$ cat src/rtl/core_pkg.sv
// Shared core definitions: opcodes, wait-source encoding and hazard FSM states.
package core_pkg;

   // RV32I major opcodes seen by the hazard logic
   localparam logic [6:0] OP_LOAD   = 7'b0000011;
   localparam logic [6:0] OP_BRANCH = 7'b1100011;
   localparam logic [6:0] OP_JAL    = 7'b1101111;
   localparam logic [6:0] OP_JALR   = 7'b1100111;

   // Outstanding-miss source as presented on wait_src
   localparam logic [1:0] WSRC_NONE  = 2'b00;
   localparam logic [1:0] WSRC_IMISS = 2'b01;
   localparam logic [1:0] WSRC_DMISS = 2'b10;

   // Miss-tracking FSM states
   typedef enum logic [1:0] {
      ST_RUN   = 2'b00,
      ST_IWAIT = 2'b01,
      ST_DWAIT = 2'b10
   } hz_state_e;

   // Map an FSM state to its externally visible wait-source code
   function automatic logic [1:0] state_to_src(input hz_state_e st);
      logic [1:0] src;
      case (st)
         ST_RUN:   src = WSRC_NONE;
         ST_IWAIT: src = WSRC_IMISS;
         ST_DWAIT: src = WSRC_DMISS;
         default:  src = WSRC_NONE;
      endcase
      return src;
   endfunction

endpackage

$ cat src/rtl/hazard_ctrl_perf_counter.sv
// Free-running event counter: +1 on each enabled cycle, wraps modulo 2^CNT_W.
module perf_counter #(
   parameter int CNT_W = 32
) (
   input  logic             clk,
   input  logic             rst,
   input  logic             en,
   output logic [CNT_W-1:0] count
);

   localparam logic [CNT_W-1:0] ONE = CNT_W'(1);

   logic [CNT_W-1:0] count_q;
   logic [CNT_W-1:0] count_d;

   // Next count: increment on enabled cycles, otherwise hold
   always_comb begin
      count_d = count_q;
      if (en) begin
         count_d = count_q + ONE;
      end else begin
         count_d = count_q;
      end
   end

   // Count register, cleared by the asynchronous active-low reset
   always_ff @(posedge clk or negedge rst) begin
      if (!rst) begin
         count_q <= '0;
      end else begin
         count_q <= count_d;
      end
   end

   assign count = count_q;

endmodule

$ cat src/rtl/hazard_ctrl.sv
// Pipeline hazard / memory-wait controller: load-use stall, jump/branch flush,
// cache-miss freeze, miss-source FSM, miss watchdog and performance counters.
module hazard_ctrl
   import core_pkg::*;
#(
   parameter int CNT_W   = 32,
   parameter int TIMEOUT = 1023
) (
   input  logic             clk,
   input  logic             rst,
   input  logic [4:0]       D_rs1,
   input  logic [4:0]       D_rs2,
   input  logic             D_use_rs1,
   input  logic             D_use_rs2,
   input  logic [6:0]       E_op,
   input  logic [4:0]       E_rd,
   input  logic             jb,
   input  logic             imem_req,
   input  logic             imem_ready,
   input  logic             dmem_req,
   input  logic             dmem_ready,
   output logic             stall,
   output logic             jb_flush,
   output logic             waiting,
   output logic [1:0]       wait_src,
   output logic             timeout_err,
   output logic [CNT_W-1:0] stall_cnt,
   output logic [CNT_W-1:0] flush_cnt,
   output logic [CNT_W-1:0] wait_cnt
);

   localparam int              WR_W  = (TIMEOUT < 2) ? 1 : $clog2(TIMEOUT + 1);
   localparam logic [WR_W-1:0] TO_V  = WR_W'(TIMEOUT);
   localparam logic [WR_W-1:0] WR_1  = WR_W'(1);

   logic            dmiss_s;
   logic            imiss_s;
   logic            waiting_s;
   logic            jb_flush_s;
   logic            rs1_hit_s;
   logic            rs2_hit_s;
   logic            stall_s;

   hz_state_e       state_q;
   hz_state_e       state_d;
   logic [WR_W-1:0] wait_run_q;
   logic [WR_W-1:0] wait_run_d;
   logic            timeout_err_q;
   logic            timeout_err_d;

   // Same-cycle strobes; priority waiting > jb > stall mirrors the pipeline registers
   always_comb begin
      dmiss_s    = dmem_req & ~dmem_ready;
      imiss_s    = imem_req & ~imem_ready;
      waiting_s  = dmiss_s | imiss_s;
      jb_flush_s = jb & ~waiting_s;
      rs1_hit_s  = D_use_rs1 & (D_rs1 == E_rd);
      rs2_hit_s  = D_use_rs2 & (D_rs2 == E_rd);
      stall_s    = ~waiting_s & ~jb & (E_op == OP_LOAD) & (E_rd != 5'd0)
                   & (rs1_hit_s | rs2_hit_s);
   end

   // Miss-source FSM next state; a pending D-miss wins because it is the older instruction
   always_comb begin
      state_d = state_q;
      case (state_q)
         ST_RUN: begin
            if (dmiss_s) begin
               state_d = ST_DWAIT;
            end else if (imiss_s) begin
               state_d = ST_IWAIT;
            end else begin
               state_d = ST_RUN;
            end
         end
         ST_DWAIT: begin
            if (dmiss_s) begin
               state_d = ST_DWAIT;
            end else if (imiss_s) begin
               state_d = ST_IWAIT;
            end else begin
               state_d = ST_RUN;
            end
         end
         ST_IWAIT: begin
            if (imiss_s) begin
               state_d = ST_IWAIT;
            end else if (dmiss_s) begin
               state_d = ST_DWAIT;
            end else begin
               state_d = ST_RUN;
            end
         end
         default: begin
            state_d = ST_RUN;
         end
      endcase
   end

   // Watchdog: saturating run length of consecutive waiting cycles, sticky error at TIMEOUT
   always_comb begin
      wait_run_d = wait_run_q;
      if (!waiting_s) begin
         wait_run_d = '0;
      end else if (wait_run_q < TO_V) begin
         wait_run_d = wait_run_q + WR_1;
      end else begin
         wait_run_d = wait_run_q;
      end
      timeout_err_d = timeout_err_q | (wait_run_d == TO_V);
   end

   // FSM and watchdog state registers; reset abandons any outstanding miss at once
   always_ff @(posedge clk or negedge rst) begin
      if (!rst) begin
         state_q       <= ST_RUN;
         wait_run_q    <= '0;
         timeout_err_q <= 1'b0;
      end else begin
         state_q       <= state_d;
         wait_run_q    <= wait_run_d;
         timeout_err_q <= timeout_err_d;
      end
   end

   perf_counter #(.CNT_W(CNT_W)) u_stall_cnt (
      .clk   (clk),
      .rst   (rst),
      .en    (stall_s),
      .count (stall_cnt)
   );

   perf_counter #(.CNT_W(CNT_W)) u_flush_cnt (
      .clk   (clk),
      .rst   (rst),
      .en    (jb_flush_s),
      .count (flush_cnt)
   );

   perf_counter #(.CNT_W(CNT_W)) u_wait_cnt (
      .clk   (clk),
      .rst   (rst),
      .en    (waiting_s),
      .count (wait_cnt)
   );

   assign stall       = stall_s;
   assign jb_flush    = jb_flush_s;
   assign waiting     = waiting_s;
   assign wait_src    = state_to_src(state_q);
   assign timeout_err = timeout_err_q;

endmodule
$ cat config.mk
export PLATFORM = ihp-sg13g2
export DESIGN_NAME = hazard_ctrl
export DESIGN_NICKNAME = d
export VERILOG_FILES = /design/src/rtl/core_pkg.sv /design/src/rtl/hazard_ctrl_perf_counter.sv /design/src/rtl/hazard_ctrl.sv
export SDC_FILE = /design/constraint.sdc
export NUM_CORES = 1
export LEC_CHECK = 0
export ABC_AREA = 1
export BUFFER_PORTS_ARGS = -buffer_cell sg13g2_buf_2
export CORE_MARGIN = 20
export CORE_UTILIZATION = 48
export CTS_CLUSTER_SIZE = 7
export DETAILED_ROUTE_END_ITERATION = 12
export PLACE_DENSITY = 0.74
export SETUP_SLACK_MARGIN = 0.5
export SLEW_MARGIN = 20
export SYNTH_ARGS = -nofsm -noshare
export SYNTH_HDL_FRONTEND = slang
export SYNTH_SLANG_ARGS = --single-unit
$ cat constraint.sdc
create_clock -name clk -period 2.7 [get_ports clk]
set_clock_uncertainty 0.15 [all_clocks]
set_input_delay 0.405 -clock clk [delete_from_list [all_inputs] [get_ports clk]]
set_output_delay 0.405 -clock clk [all_outputs]
set_load 0.02 [all_outputs]
==> flow_metrics.env, run 1 <==
export IMPL_status="finished, violations left"
export IMPL_failed_checks="max-fanout violations"
export IMPL_placeableCoreArea_um2=18200
export IMPL_drt_iter0_markers=223
export IMPL_die_h_um=178
export IMPL_synth_cell_type_count=29
export IMPL_timing_final_crit_share=0.995
export IMPL_clockBufferDepth=2
export IMPL_hpwl_um=14100
export IMPL_final_common_cell="buf_1"
export IMPL_vias=4746
export IMPL_fin_util=0.674
export IMPL_startpoint_type="register"
export IMPL_grt_first_pass_wirelength_um=30300
export IMPL_rsz0062_at_grt="yes"
export IMPL_num_rows=35
export IMPL_antenna_cells=0
export IMPL_slew_headroom=0.869
export IMPL_cp_end_kind="primary output"
export IMPL_ff2ff_path_depth=28
export IMPL_viasPerCell=5.58
export IMPL_clkSlewWorstSetupHoldPaths_ns=0.04
export IMPL_layoutNonFillerInstCount=850
export IMPL_clock_sinks=109
export IMPL_track_usage=0.0828
export IMPL_wl_per_cell_um=24.8
export IMPL_syn_instance_count=527
export IMPL_finalCriticalPeriod_ns=2.69
export IMPL_numPortBuffers=132
export IMPL_final_cell_mix="buf_1, buf_2, dfrbpq_1, inv_1, nor2_1"
export IMPL_min_path_type="in -> reg"
export IMPL_grt_pass1_vias=4688
export IMPL_wirelength_um=21100
export IMPL_drv_fanout=1
export IMPL_avgSynthCellArea_um2=17.4
export IMPL_synth_top_area_frac=0.582
export IMPL_tightest_slew_ns=0.329
export IMPL_cts_max_level=4
export IMPL_synth_seq_cells=109
export IMPL_drt_drc_violations_left=0
export IMPL_die_area_um2=31800
export IMPL_die_x_um=178
export IMPL_ys_top_cells_by_area="dfrbpq_1, xnor2_1, inv_1"
export IMPL_numCtsBuffers=17
export IMPL_critical_path_slowest_cell="dfrbpq_2"
export IMPL_critPathMaxStageDelay_ns=0.19
export IMPL_seq_area_frac_synth=0.582
export IMPL_worstSkewPairLatency_ns=0.34
export IMPL_syn_nets=558
export IMPL_finalHoldViolations=0
export IMPL_path_class="reg -> out"
export IMPL_overflow=0
export IMPL_maxCapViolations=0
export IMPL_required_ns=2.14
export IMPL_dp_cells=680
export IMPL_ir_drop_uv=5720
export IMPL_dr_pass1_iters=4
export IMPL_root_buffer="buf_4"
export IMPL_start_util=0.504
export IMPL_drtAntennaViolNets=0
export IMPL_dp_slack_ns=-0.0367
export IMPL_fillCellCount=863
export IMPL_crit_arrival_ns=2.13
export IMPL_yosysWarnings=1
export IMPL_leakagePower_nw=450
export IMPL_holdPathStages=3
export IMPL_synth_area_leader_cell="dfrbpq_1"
export IMPL_antenna_found_initial=0
export IMPL_fin_tns_setup_ns=0
export IMPL_critPathTopFamily="buffers and inverters"
export IMPL_holdBufCountCts=0
export IMPL_nets=880
export IMPL_tap_cells=0
export IMPL_drive_gt1_frac=0.267
export IMPL_ioPinCount=133
export IMPL_path_common_cell="buf_1"
export IMPL_cts_tree="done"
export IMPL_design_power_total_mw=3.60
export IMPL_place_gp_congestion=0.555
export IMPL_path_cells="buf_1 -> buf_1 -> buf_1 -> buf_1 -> buf_1 -> buf_1 -> buf_1 -> buf_1 -> buf_1 -> buf_1 -> buf_1 -> buf_1 -> buf_1 -> buf_1 -> buf_1 -> buf_1 -> buf_1 -> buf_1 -> buf_1 -> buf_1 -> buf_2"
export IMPL_timing_fmax_ghz=0.372
export IMPL_grt_max_degree=17
export IMPL_power_density_nw_per_um2=293
export IMPL_setup_slack_ns=0.0144
export IMPL_area_growth_syn_to_layout_pct=33.8
export IMPL_finalSetupViolCount=0
export IMPL_multiInputGateArea_um2=3500
export IMPL_crit_path_max_fanout=2
export IMPL_seq_area_um2=5360
export IMPL_crit_buf_inv=21
export IMPL_cp_depth=21
export IMPL_drv_slew=0
export IMPL_synth_area_um2=9180
-- per-stage QoR --
step	hold WS, ns	instance area [um2]
global route	0.0834	12300
finish	0.107	12300
detailed placement	0.132	10600
floorplan	0.124	9290
CTS	0.0934	11800
global placement	0.119	10600
-- sequential cells by signal, summed over array words and instances (netlist names) --
| register | flops |
|---|---|
| u_stall_cnt.count | 32 |
| wait_run_q | 10 |
| u_flush_cnt.count | 32 |
| u_wait_cnt.count | 32 |
| state_q | 2 |
| timeout_err | 1 |
-- tightest hold or removal path, cell delays in order --
cell and delay, ns:
buf_2 0.06, nand2_2 0.05, nor2_1 0.04
-- layer usage --
metal   up-vias  routed length [um]  GRT usage
Metal5        -                  27          0
Metal4        6                1120    0.00761
Metal3      151                8570      0.125
Metal2     2160               11400      0.209
Metal1     2429                   -          -
-- what timing repair did --
item	4_1_cts	5_1_grt
endpoints found under the setup margin	21	32
setup buffers	98	52
hold endpoints to repair	0	0
pin swaps	15	34
resized for setup	7	37
-- synthesized netlist by cell type, drive strengths merged --
master,n
a21oi,35
a22oi,1
and2,1
and3,2
and4,1
buf,4
dfrbpq,109
inv,82
nand2,46
nand2b,6
nand3,25
nand3b,1
nand4,21
nor2,59
nor2b,20
nor3,28
nor4,8
o21ai,7
or2,1
xnor2,41
xor2,29
-- power breakdown --
group,internal [mW],switching (mW)
combinational,0.148,0.212
clock,0.451,0.390
sequential,2.32,0.0777
-- worst paths after layout --
path / from / slack [ns] / to
setup / recovery: u_stall_cnt.count[2]$_DFFE_PN0P_ / 0.01 / stall_cnt[2]
setup reg to reg: u_stall_cnt.count[1]$_DFFE_PN0P_ / 0.08 / u_stall_cnt.count[4]$_DFFE_PN0P_
hold reg to reg: u_stall_cnt.count[31]$_DFFE_PN0P_ / 0.13 / u_stall_cnt.count[31]$_DFFE_PN0P_
min in group asynchronous: rst / 0.14 / u_flush_cnt.count[25]$_DFFE_PN0P_
hold / removal: imem_req / 0.11 / state_q[0]$_DFF_PN0_
max in group asynchronous: rst / 1.55 / u_wait_cnt.count[14]$_DFFE_PN0P_
-- cell type report --
| cell class | instances | share of cell area |
|---|---|---|
| flip-flops and latches | 109 | 0.436 |
| multi-input cells | 332 | 0.285 |
| repair buffers | 307 | 0.206 |
| inverters | 82 | 0.0393 |
| clock buffers | 17 | 0.0319 |
| clock inverters | 3 | 0.00133 |
-- cells by family after synthesis --
kind of cell	count (synthesis)	synth area share
AO/OA/AOI/OAI	43	0.0427
XOR/XNOR	70	0.111
buffers and inverters	86	0.0530
flip-flops	109	0.582
AND/OR/NAND/NOR	219	0.212
Note: power is estimated with default switching activity, not from simulation.
==> run 2: changes to the inputs <==
--- a/config.mk
+++ b/config.mk
@@ -11,6 +11,7 @@
 export CORE_UTILIZATION = 48
 export CTS_CLUSTER_SIZE = 7
 export DETAILED_ROUTE_END_ITERATION = 12
+export HOLD_SLACK_MARGIN = 0.12
 export PLACE_DENSITY = 0.74
 export SETUP_SLACK_MARGIN = 0.5
 export SLEW_MARGIN = 20
==> run 2 against run 1 <==
The flow still finishes with violations (max-fanout violations). First-iteration DRC count down 4.9%. Core utilization is 0.22 points higher. Clock-buffer cell count unchanged. Register-to-register slack hardly changed. Flip-flop and latch count did not move. Maximum frequency increased by 0.46%. Critical path depth stayed put. Largest power group unchanged. Critical endpoint unchanged. Clock power hardly changed. Die area unchanged.
==> flow_metrics.env, run 2 (synthesized netlist as in run 1, its figures left out) <==
export IMPL_status="finished, violations left"
export IMPL_failed_checks="max-fanout violations"
export IMPL_nets=883
export IMPL_critPathTopFamily="buffers and inverters"
export IMPL_antenna_cells=0
export IMPL_dp_slack_ns=-0.0367
export IMPL_numPortBuffers=132
export IMPL_critPathMaxStageDelay_ns=0.19
export IMPL_path_class="reg -> out"
export IMPL_cp_end_kind="primary output"
export IMPL_ff2ff_path_depth=28
export IMPL_tightest_slew_ns=0.316
export IMPL_drv_fanout=1
export IMPL_die_h_um=178
export IMPL_track_usage=0.0830
export IMPL_required_ns=2.14
export IMPL_setup_slack_ns=0.0266
export IMPL_leakagePower_nw=448
export IMPL_drv_slew=0
export IMPL_worstSkewPairLatency_ns=0.34
export IMPL_root_buffer="buf_4"
export IMPL_start_util=0.504
export IMPL_place_gp_congestion=0.555
export IMPL_antenna_found_initial=0
export IMPL_grt_max_degree=17
export IMPL_cts_tree="done"
export IMPL_finalSetupViolCount=0
export IMPL_clkSlewWorstSetupHoldPaths_ns=0.04
export IMPL_crit_path_max_fanout=2
export IMPL_finalCriticalPeriod_ns=2.67
export IMPL_viasPerCell=5.56
export IMPL_finalHoldViolations=0
export IMPL_die_area_um2=31800
export IMPL_fin_util=0.676
export IMPL_ir_drop_uv=5720
export IMPL_final_cell_mix="buf_1, buf_2, dfrbpq_1, inv_1, nor2_1"
export IMPL_num_rows=35
export IMPL_maxCapViolations=0
export IMPL_critical_path_slowest_cell="dfrbpq_2"
export IMPL_power_density_nw_per_um2=292
export IMPL_grt_pass1_vias=4695
export IMPL_drtAntennaViolNets=0
export IMPL_crit_arrival_ns=2.12
export IMPL_r2r_start="u_stall_cnt.count[1]$_DFFE_PN0P_"
export IMPL_overflow=0
export IMPL_ioPinCount=133
export IMPL_cts_max_level=4
export IMPL_worstReg2RegEnd="u_stall_cnt.count[4]$_DFFE_PN0P_"
export IMPL_timing_final_crit_share=0.990
export IMPL_crit_buf_inv=21
export IMPL_holdPathStages=1
export IMPL_hold_ws_ns=0.130
export IMPL_min_path_type="reg -> reg"
export IMPL_drt_drc_violations_left=0
export IMPL_wl_per_cell_um=24.7
export IMPL_fillCellCount=860
export IMPL_slew_headroom=0.874
export IMPL_path_common_cell="buf_1"
export IMPL_startpoint_type="register"
export IMPL_hp_start="u_stall_cnt.count[31]$_DFFE_PN0P_"
export IMPL_design_power_total_mw=3.60
export IMPL_rsz0062_at_grt="yes"
export IMPL_final_common_cell="buf_1"
export IMPL_cp_depth=21
export IMPL_grt_first_pass_wirelength_um=30400
export IMPL_tap_cells=0
export IMPL_path_cells="buf_1 -> buf_1 -> buf_1 -> buf_1 -> buf_1 -> buf_1 -> buf_1 -> buf_1 -> buf_1 -> buf_1 -> buf_1 -> buf_1 -> buf_1 -> buf_1 -> buf_1 -> buf_1 -> buf_1 -> buf_1 -> buf_1 -> buf_1 -> buf_2"
export IMPL_wirelength_um=21100
export IMPL_hpwl_um=14100
export IMPL_drive_gt1_frac=0.266
export IMPL_timing_fmax_ghz=0.374
export IMPL_vias=4740
export IMPL_min_to="u_stall_cnt.count[31]$_DFFE_PN0P_"
export IMPL_clock_sinks=109
export IMPL_placeableCoreArea_um2=18200
export IMPL_rrSetupSlack_ns=0.08
export IMPL_dr_pass1_iters=4
export IMPL_clockBufferDepth=2
export IMPL_numCtsBuffers=17
export IMPL_drt_iter0_markers=212
export IMPL_area_growth_syn_to_layout_pct=34.2
export IMPL_die_x_um=178
-- run 2: cell type report --
class                           count  area, um2  area share
Multi-Input combinational cell    332       3500       0.284
Clock buffer                       17        392      0.0318
Inverter                           82        483      0.0392
Clock inverter                      3       16.3     0.00133
Timing Repair Buffer              310       2570       0.208
Sequential cell                   109       5360       0.435
-- run 2: worst max-delay path by stage --
stage                                        end  slack (ns)                             start
4_1_cts        u_stall_cnt.count[30]$_DFFE_PN0P_        0.47  u_stall_cnt.count[0]$_DFFE_PN0P_
3_5_place_dp   u_stall_cnt.count[30]$_DFFE_PN0P_       -0.04                        dmem_ready
2_1_floorplan   u_wait_cnt.count[29]$_DFFE_PN0P_        0.28                        imem_ready
6_report                            stall_cnt[2]        0.03  u_stall_cnt.count[2]$_DFFE_PN0P_
5_1_grt                             stall_cnt[2]       -0.11  u_stall_cnt.count[2]$_DFFE_PN0P_
3_3_place_gp   u_stall_cnt.count[29]$_DFFE_PN0P_        0.03                                jb
-- run 2: power by group --
group / internal, mW / switching, mW
combinational: 0.150 / 0.212
sequential: 2.32 / 0.0774
clock: 0.451 / 0.389
-- run 2: through the flow --
| stage | instance area [um2] | std cells | TNS [ns] |
|---|---|---|---|
| floorplan | 9290 | 527 | 0 |
| global placement | 10600 | 680 | 0 |
| detailed placement | 10600 | 680 | -0.0814 |
| CTS | 11800 | 800 | 0 |
| global route | 12300 | 853 | -0.154 |
| finish | 12300 | 853 | 0 |
-- run 2: what timing repair did --
action	4_1_cts	5_1_grt
pin swaps	15	34
setup buffers	98	53
hold buffers	2	0
gates cloned	0	0
setup endpoints to repair	21	33
endpoints found under the hold margin	2	0
resized for setup	7	37
-- run 2: layer usage --
layer | vias up | part of all wire | wire (um) | track usage
Metal1 | 2434 | - | - | -
Metal2 | 2164 | 0.54 | 11300 | 0.210
Metal3 | 142 | 0.41 | 8600 | 0.125
Metal4 | 0 | 0.056 | 1190 | 0.00761
Metal5 | - | 0 | 0 | 0
==> run 3: changes to the inputs <==
--- a/config.mk
+++ b/config.mk
@@ -11,6 +11,7 @@
 export CORE_UTILIZATION = 48
 export CTS_CLUSTER_SIZE = 7
 export DETAILED_ROUTE_END_ITERATION = 12
+export GPL_TIMING_DRIVEN = 0
 export HOLD_SLACK_MARGIN = 0.12
 export PLACE_DENSITY = 0.74
 export SETUP_SLACK_MARGIN = 0.5
==> run 3 against run 2 <==
The run still ends with max-fanout violations unresolved. Critical endpoint is now u_stall_cnt.count[3]$_DFFE_PN0P_. Die area did not move. Critical path depth rose by 6. Clock power fell by 1%. Largest cell class unchanged. Core utilization rose by 2.0 points. Worst setup slack improved by 0.24 ns. Clock-buffer cell count did not move. Largest power group unchanged.
==> flow_metrics.env, run 3 (synthesized netlist as in run 1, its figures left out) <==
export IMPL_power_share_combinational=0.111
export IMPL_viasPerCell=5.42
export IMPL_ff2ff_path_depth=27
export IMPL_required_ns=2.76
export IMPL_internal_power_mw=2.95
export IMPL_drtAntennaViolNets=0
export IMPL_crit_path_max_fanout=2
export IMPL_area_growth_syn_to_layout_pct=38.2
export IMPL_vias=4821
export IMPL_path_common_cell="buf_1"
export IMPL_critical_path_slowest_cell="dfrbpq_2"
export IMPL_design_power_total_mw=3.64
export IMPL_critPathMaxStageDelay_ns=0.19
export IMPL_cp_end_kind="register"
export IMPL_start_util=0.504
export IMPL_cts_max_level=4
export IMPL_crit_buf_inv=24
export IMPL_finalCriticalPeriod_ns=2.43
export IMPL_final_common_cell="buf_1"
export IMPL_timing_fmax_ghz=0.412
export IMPL_grt_first_pass_wirelength_um=29900
export IMPL_dp_cells=679
export IMPL_antenna_cells=0
export IMPL_die_x_um=178
export IMPL_path_class="reg -> reg"
export IMPL_place_gp_congestion=0.554
export IMPL_die_h_um=178
export IMPL_timing_final_crit_share=0.900
export IMPL_p_sw_mw=0.696
export IMPL_fin_util=0.696
export IMPL_drt_drc_violations_left=0
export IMPL_num_rows=35
export IMPL_final_cell_mix="buf_1, buf_2, dfrbpq_1, inv_1, nor2_1"
export IMPL_startpoint_type="register"
export IMPL_fillCellCount=835
export IMPL_layoutNonFillerInstCount=890
export IMPL_cp_depth=27
export IMPL_switching_share=0.191
export IMPL_root_buffer="buf_4"
export IMPL_crit_arrival_ns=2.49
export IMPL_hold_ws_ns=0.133
export IMPL_placeableCoreArea_um2=18200
export IMPL_fin_tns_setup_ns=0
export IMPL_clock_sinks=109
export IMPL_antenna_found_initial=0
export IMPL_clock_power_share=0.228
export IMPL_clkSlewWorstSetupHoldPaths_ns=0.04
export IMPL_finalHoldViolations=0
export IMPL_power_frac_seq=0.661
export IMPL_track_usage=0.0827
export IMPL_worstSetupEndpoint="u_stall_cnt.count[3]$_DFFE_PN0P_"
export IMPL_critPathLaunch="u_stall_cnt.count[2]$_DFFE_PN0P_"
export IMPL_wl_per_cell_um=24.1
export IMPL_nets=920
export IMPL_rrSetupSlack_ns=0.27
export IMPL_grt_pass1_vias=4491
export IMPL_die_area_um2=31800
export IMPL_worstSkewPairLatency_ns=0.33
export IMPL_leakagePower_nw=429
export IMPL_rsz0062_at_grt="yes"
export IMPL_clockBufferDepth=2
export IMPL_dr_pass1_iters=5
export IMPL_tightest_slew_ns=0.305
export IMPL_failed_checks="max-fanout violations"
export IMPL_numPortBuffers=132
export IMPL_ioPinCount=133
export IMPL_min_path_type="reg -> reg"
export IMPL_status="finished, violations left"
export IMPL_tap_cells=0
export IMPL_r2r_start="u_stall_cnt.count[2]$_DFFE_PN0P_"
export IMPL_wirelength_um=21400
export IMPL_numCtsBuffers=17
export IMPL_grt_max_degree=17
export IMPL_drt_iter0_markers=252
export IMPL_power_density_nw_per_um2=287
export IMPL_worstReg2RegEnd="u_stall_cnt.count[3]$_DFFE_PN0P_"
export IMPL_overflow=0
export IMPL_ir_drop_uv=4260
export IMPL_drive_gt1_frac=0.267
export IMPL_hpwl_um=14400
export IMPL_finalSetupViolCount=0
export IMPL_drv_fanout=1
export IMPL_cts_tree="done"
export IMPL_maxCapViolations=0
export IMPL_slew_headroom=0.878
export IMPL_drv_slew=0
export IMPL_critPathTopFamily="buffers and inverters"
==> run 3: changes by cell type in the layout (fill, tap and decap cells not counted), moves of 2 or more <==
cell and delta:
buf_1 +34, buf_8 +2, a21oi_2 +2, nor2_2 +4
nor2_1 -4, a21oi_1 -2
==> run 3: area by class of cell <==
class | count | area [um2] | share of cell area
multi-input combinational | 332 | 3530 | 0.278
inverter | 82 | 488 | 0.0385
sequential | 109 | 5360 | 0.422
clock inverter | 3 | 16.3 | 0.00129
clock buffer | 17 | 392 | 0.0309
buffer | 4 | 38.1 | 0.00300
timing repair buffer | 343 | 2860 | 0.226
==> run 3: per-layer routing <==
metal   wire length, um  up-vias  GRT usage
Metal1                -     2506          -
Metal2            12200     2180      0.219
Metal3             8480      132      0.121
Metal4              776        3    0.00187
Metal5               18        -          0
==> run 3: power by group through the flow <==
stage,combinational [mW],sequential (mW),clock [mW]
after global routing,0.443,2.41,0.911
after global placement,0.327,2.41,0
after detailed placement,0.341,2.42,0
after floorplan,0.115,2.46,0
after CTS,0.350,2.40,0.850
final,0.405,2.41,0.831
==> run 3: timing repair <==
action | CTS | global route
resized for setup | 9 | 53
hold buffers | 2 | 0
endpoints found under the hold margin | 2 | 0
endpoints found under the setup margin | 24 | 33
gates cloned | 0 | 0
pin swaps | 21 | 43
setup buffers | 83 | 106
==> run 3: worst min path at each step <==
stage / endpoint / cells past startpoint / start
after floorplan: state_q[1]$_DFF_PN0_ / 1 / state_q[0]$_DFF_PN0_
after global placement: u_wait_cnt.count[31]$_DFFE_PN0P_ / 1 / u_wait_cnt.count[31]$_DFFE_PN0P_
after detailed placement: u_stall_cnt.count[31]$_DFFE_PN0P_ / 1 / u_stall_cnt.count[31]$_DFFE_PN0P_
after CTS: u_flush_cnt.count[31]$_DFFE_PN0P_ / 1 / u_flush_cnt.count[31]$_DFFE_PN0P_
after global routing: u_wait_cnt.count[31]$_DFFE_PN0P_ / 1 / u_wait_cnt.count[31]$_DFFE_PN0P_
final: u_flush_cnt.count[31]$_DFFE_PN0P_ / 1 / u_flush_cnt.count[31]$_DFFE_PN0P_
==> run 3: per-stage QoR <==
stage | area [um2] | setup slack [ns]
after detailed placement | 10600 | -0.273
after CTS | 11700 | 0.503
after global placement | 10500 | -0.152
after floorplan | 9290 | 0.282
after global routing | 12700 | 0.164
final | 12700 | 0.271
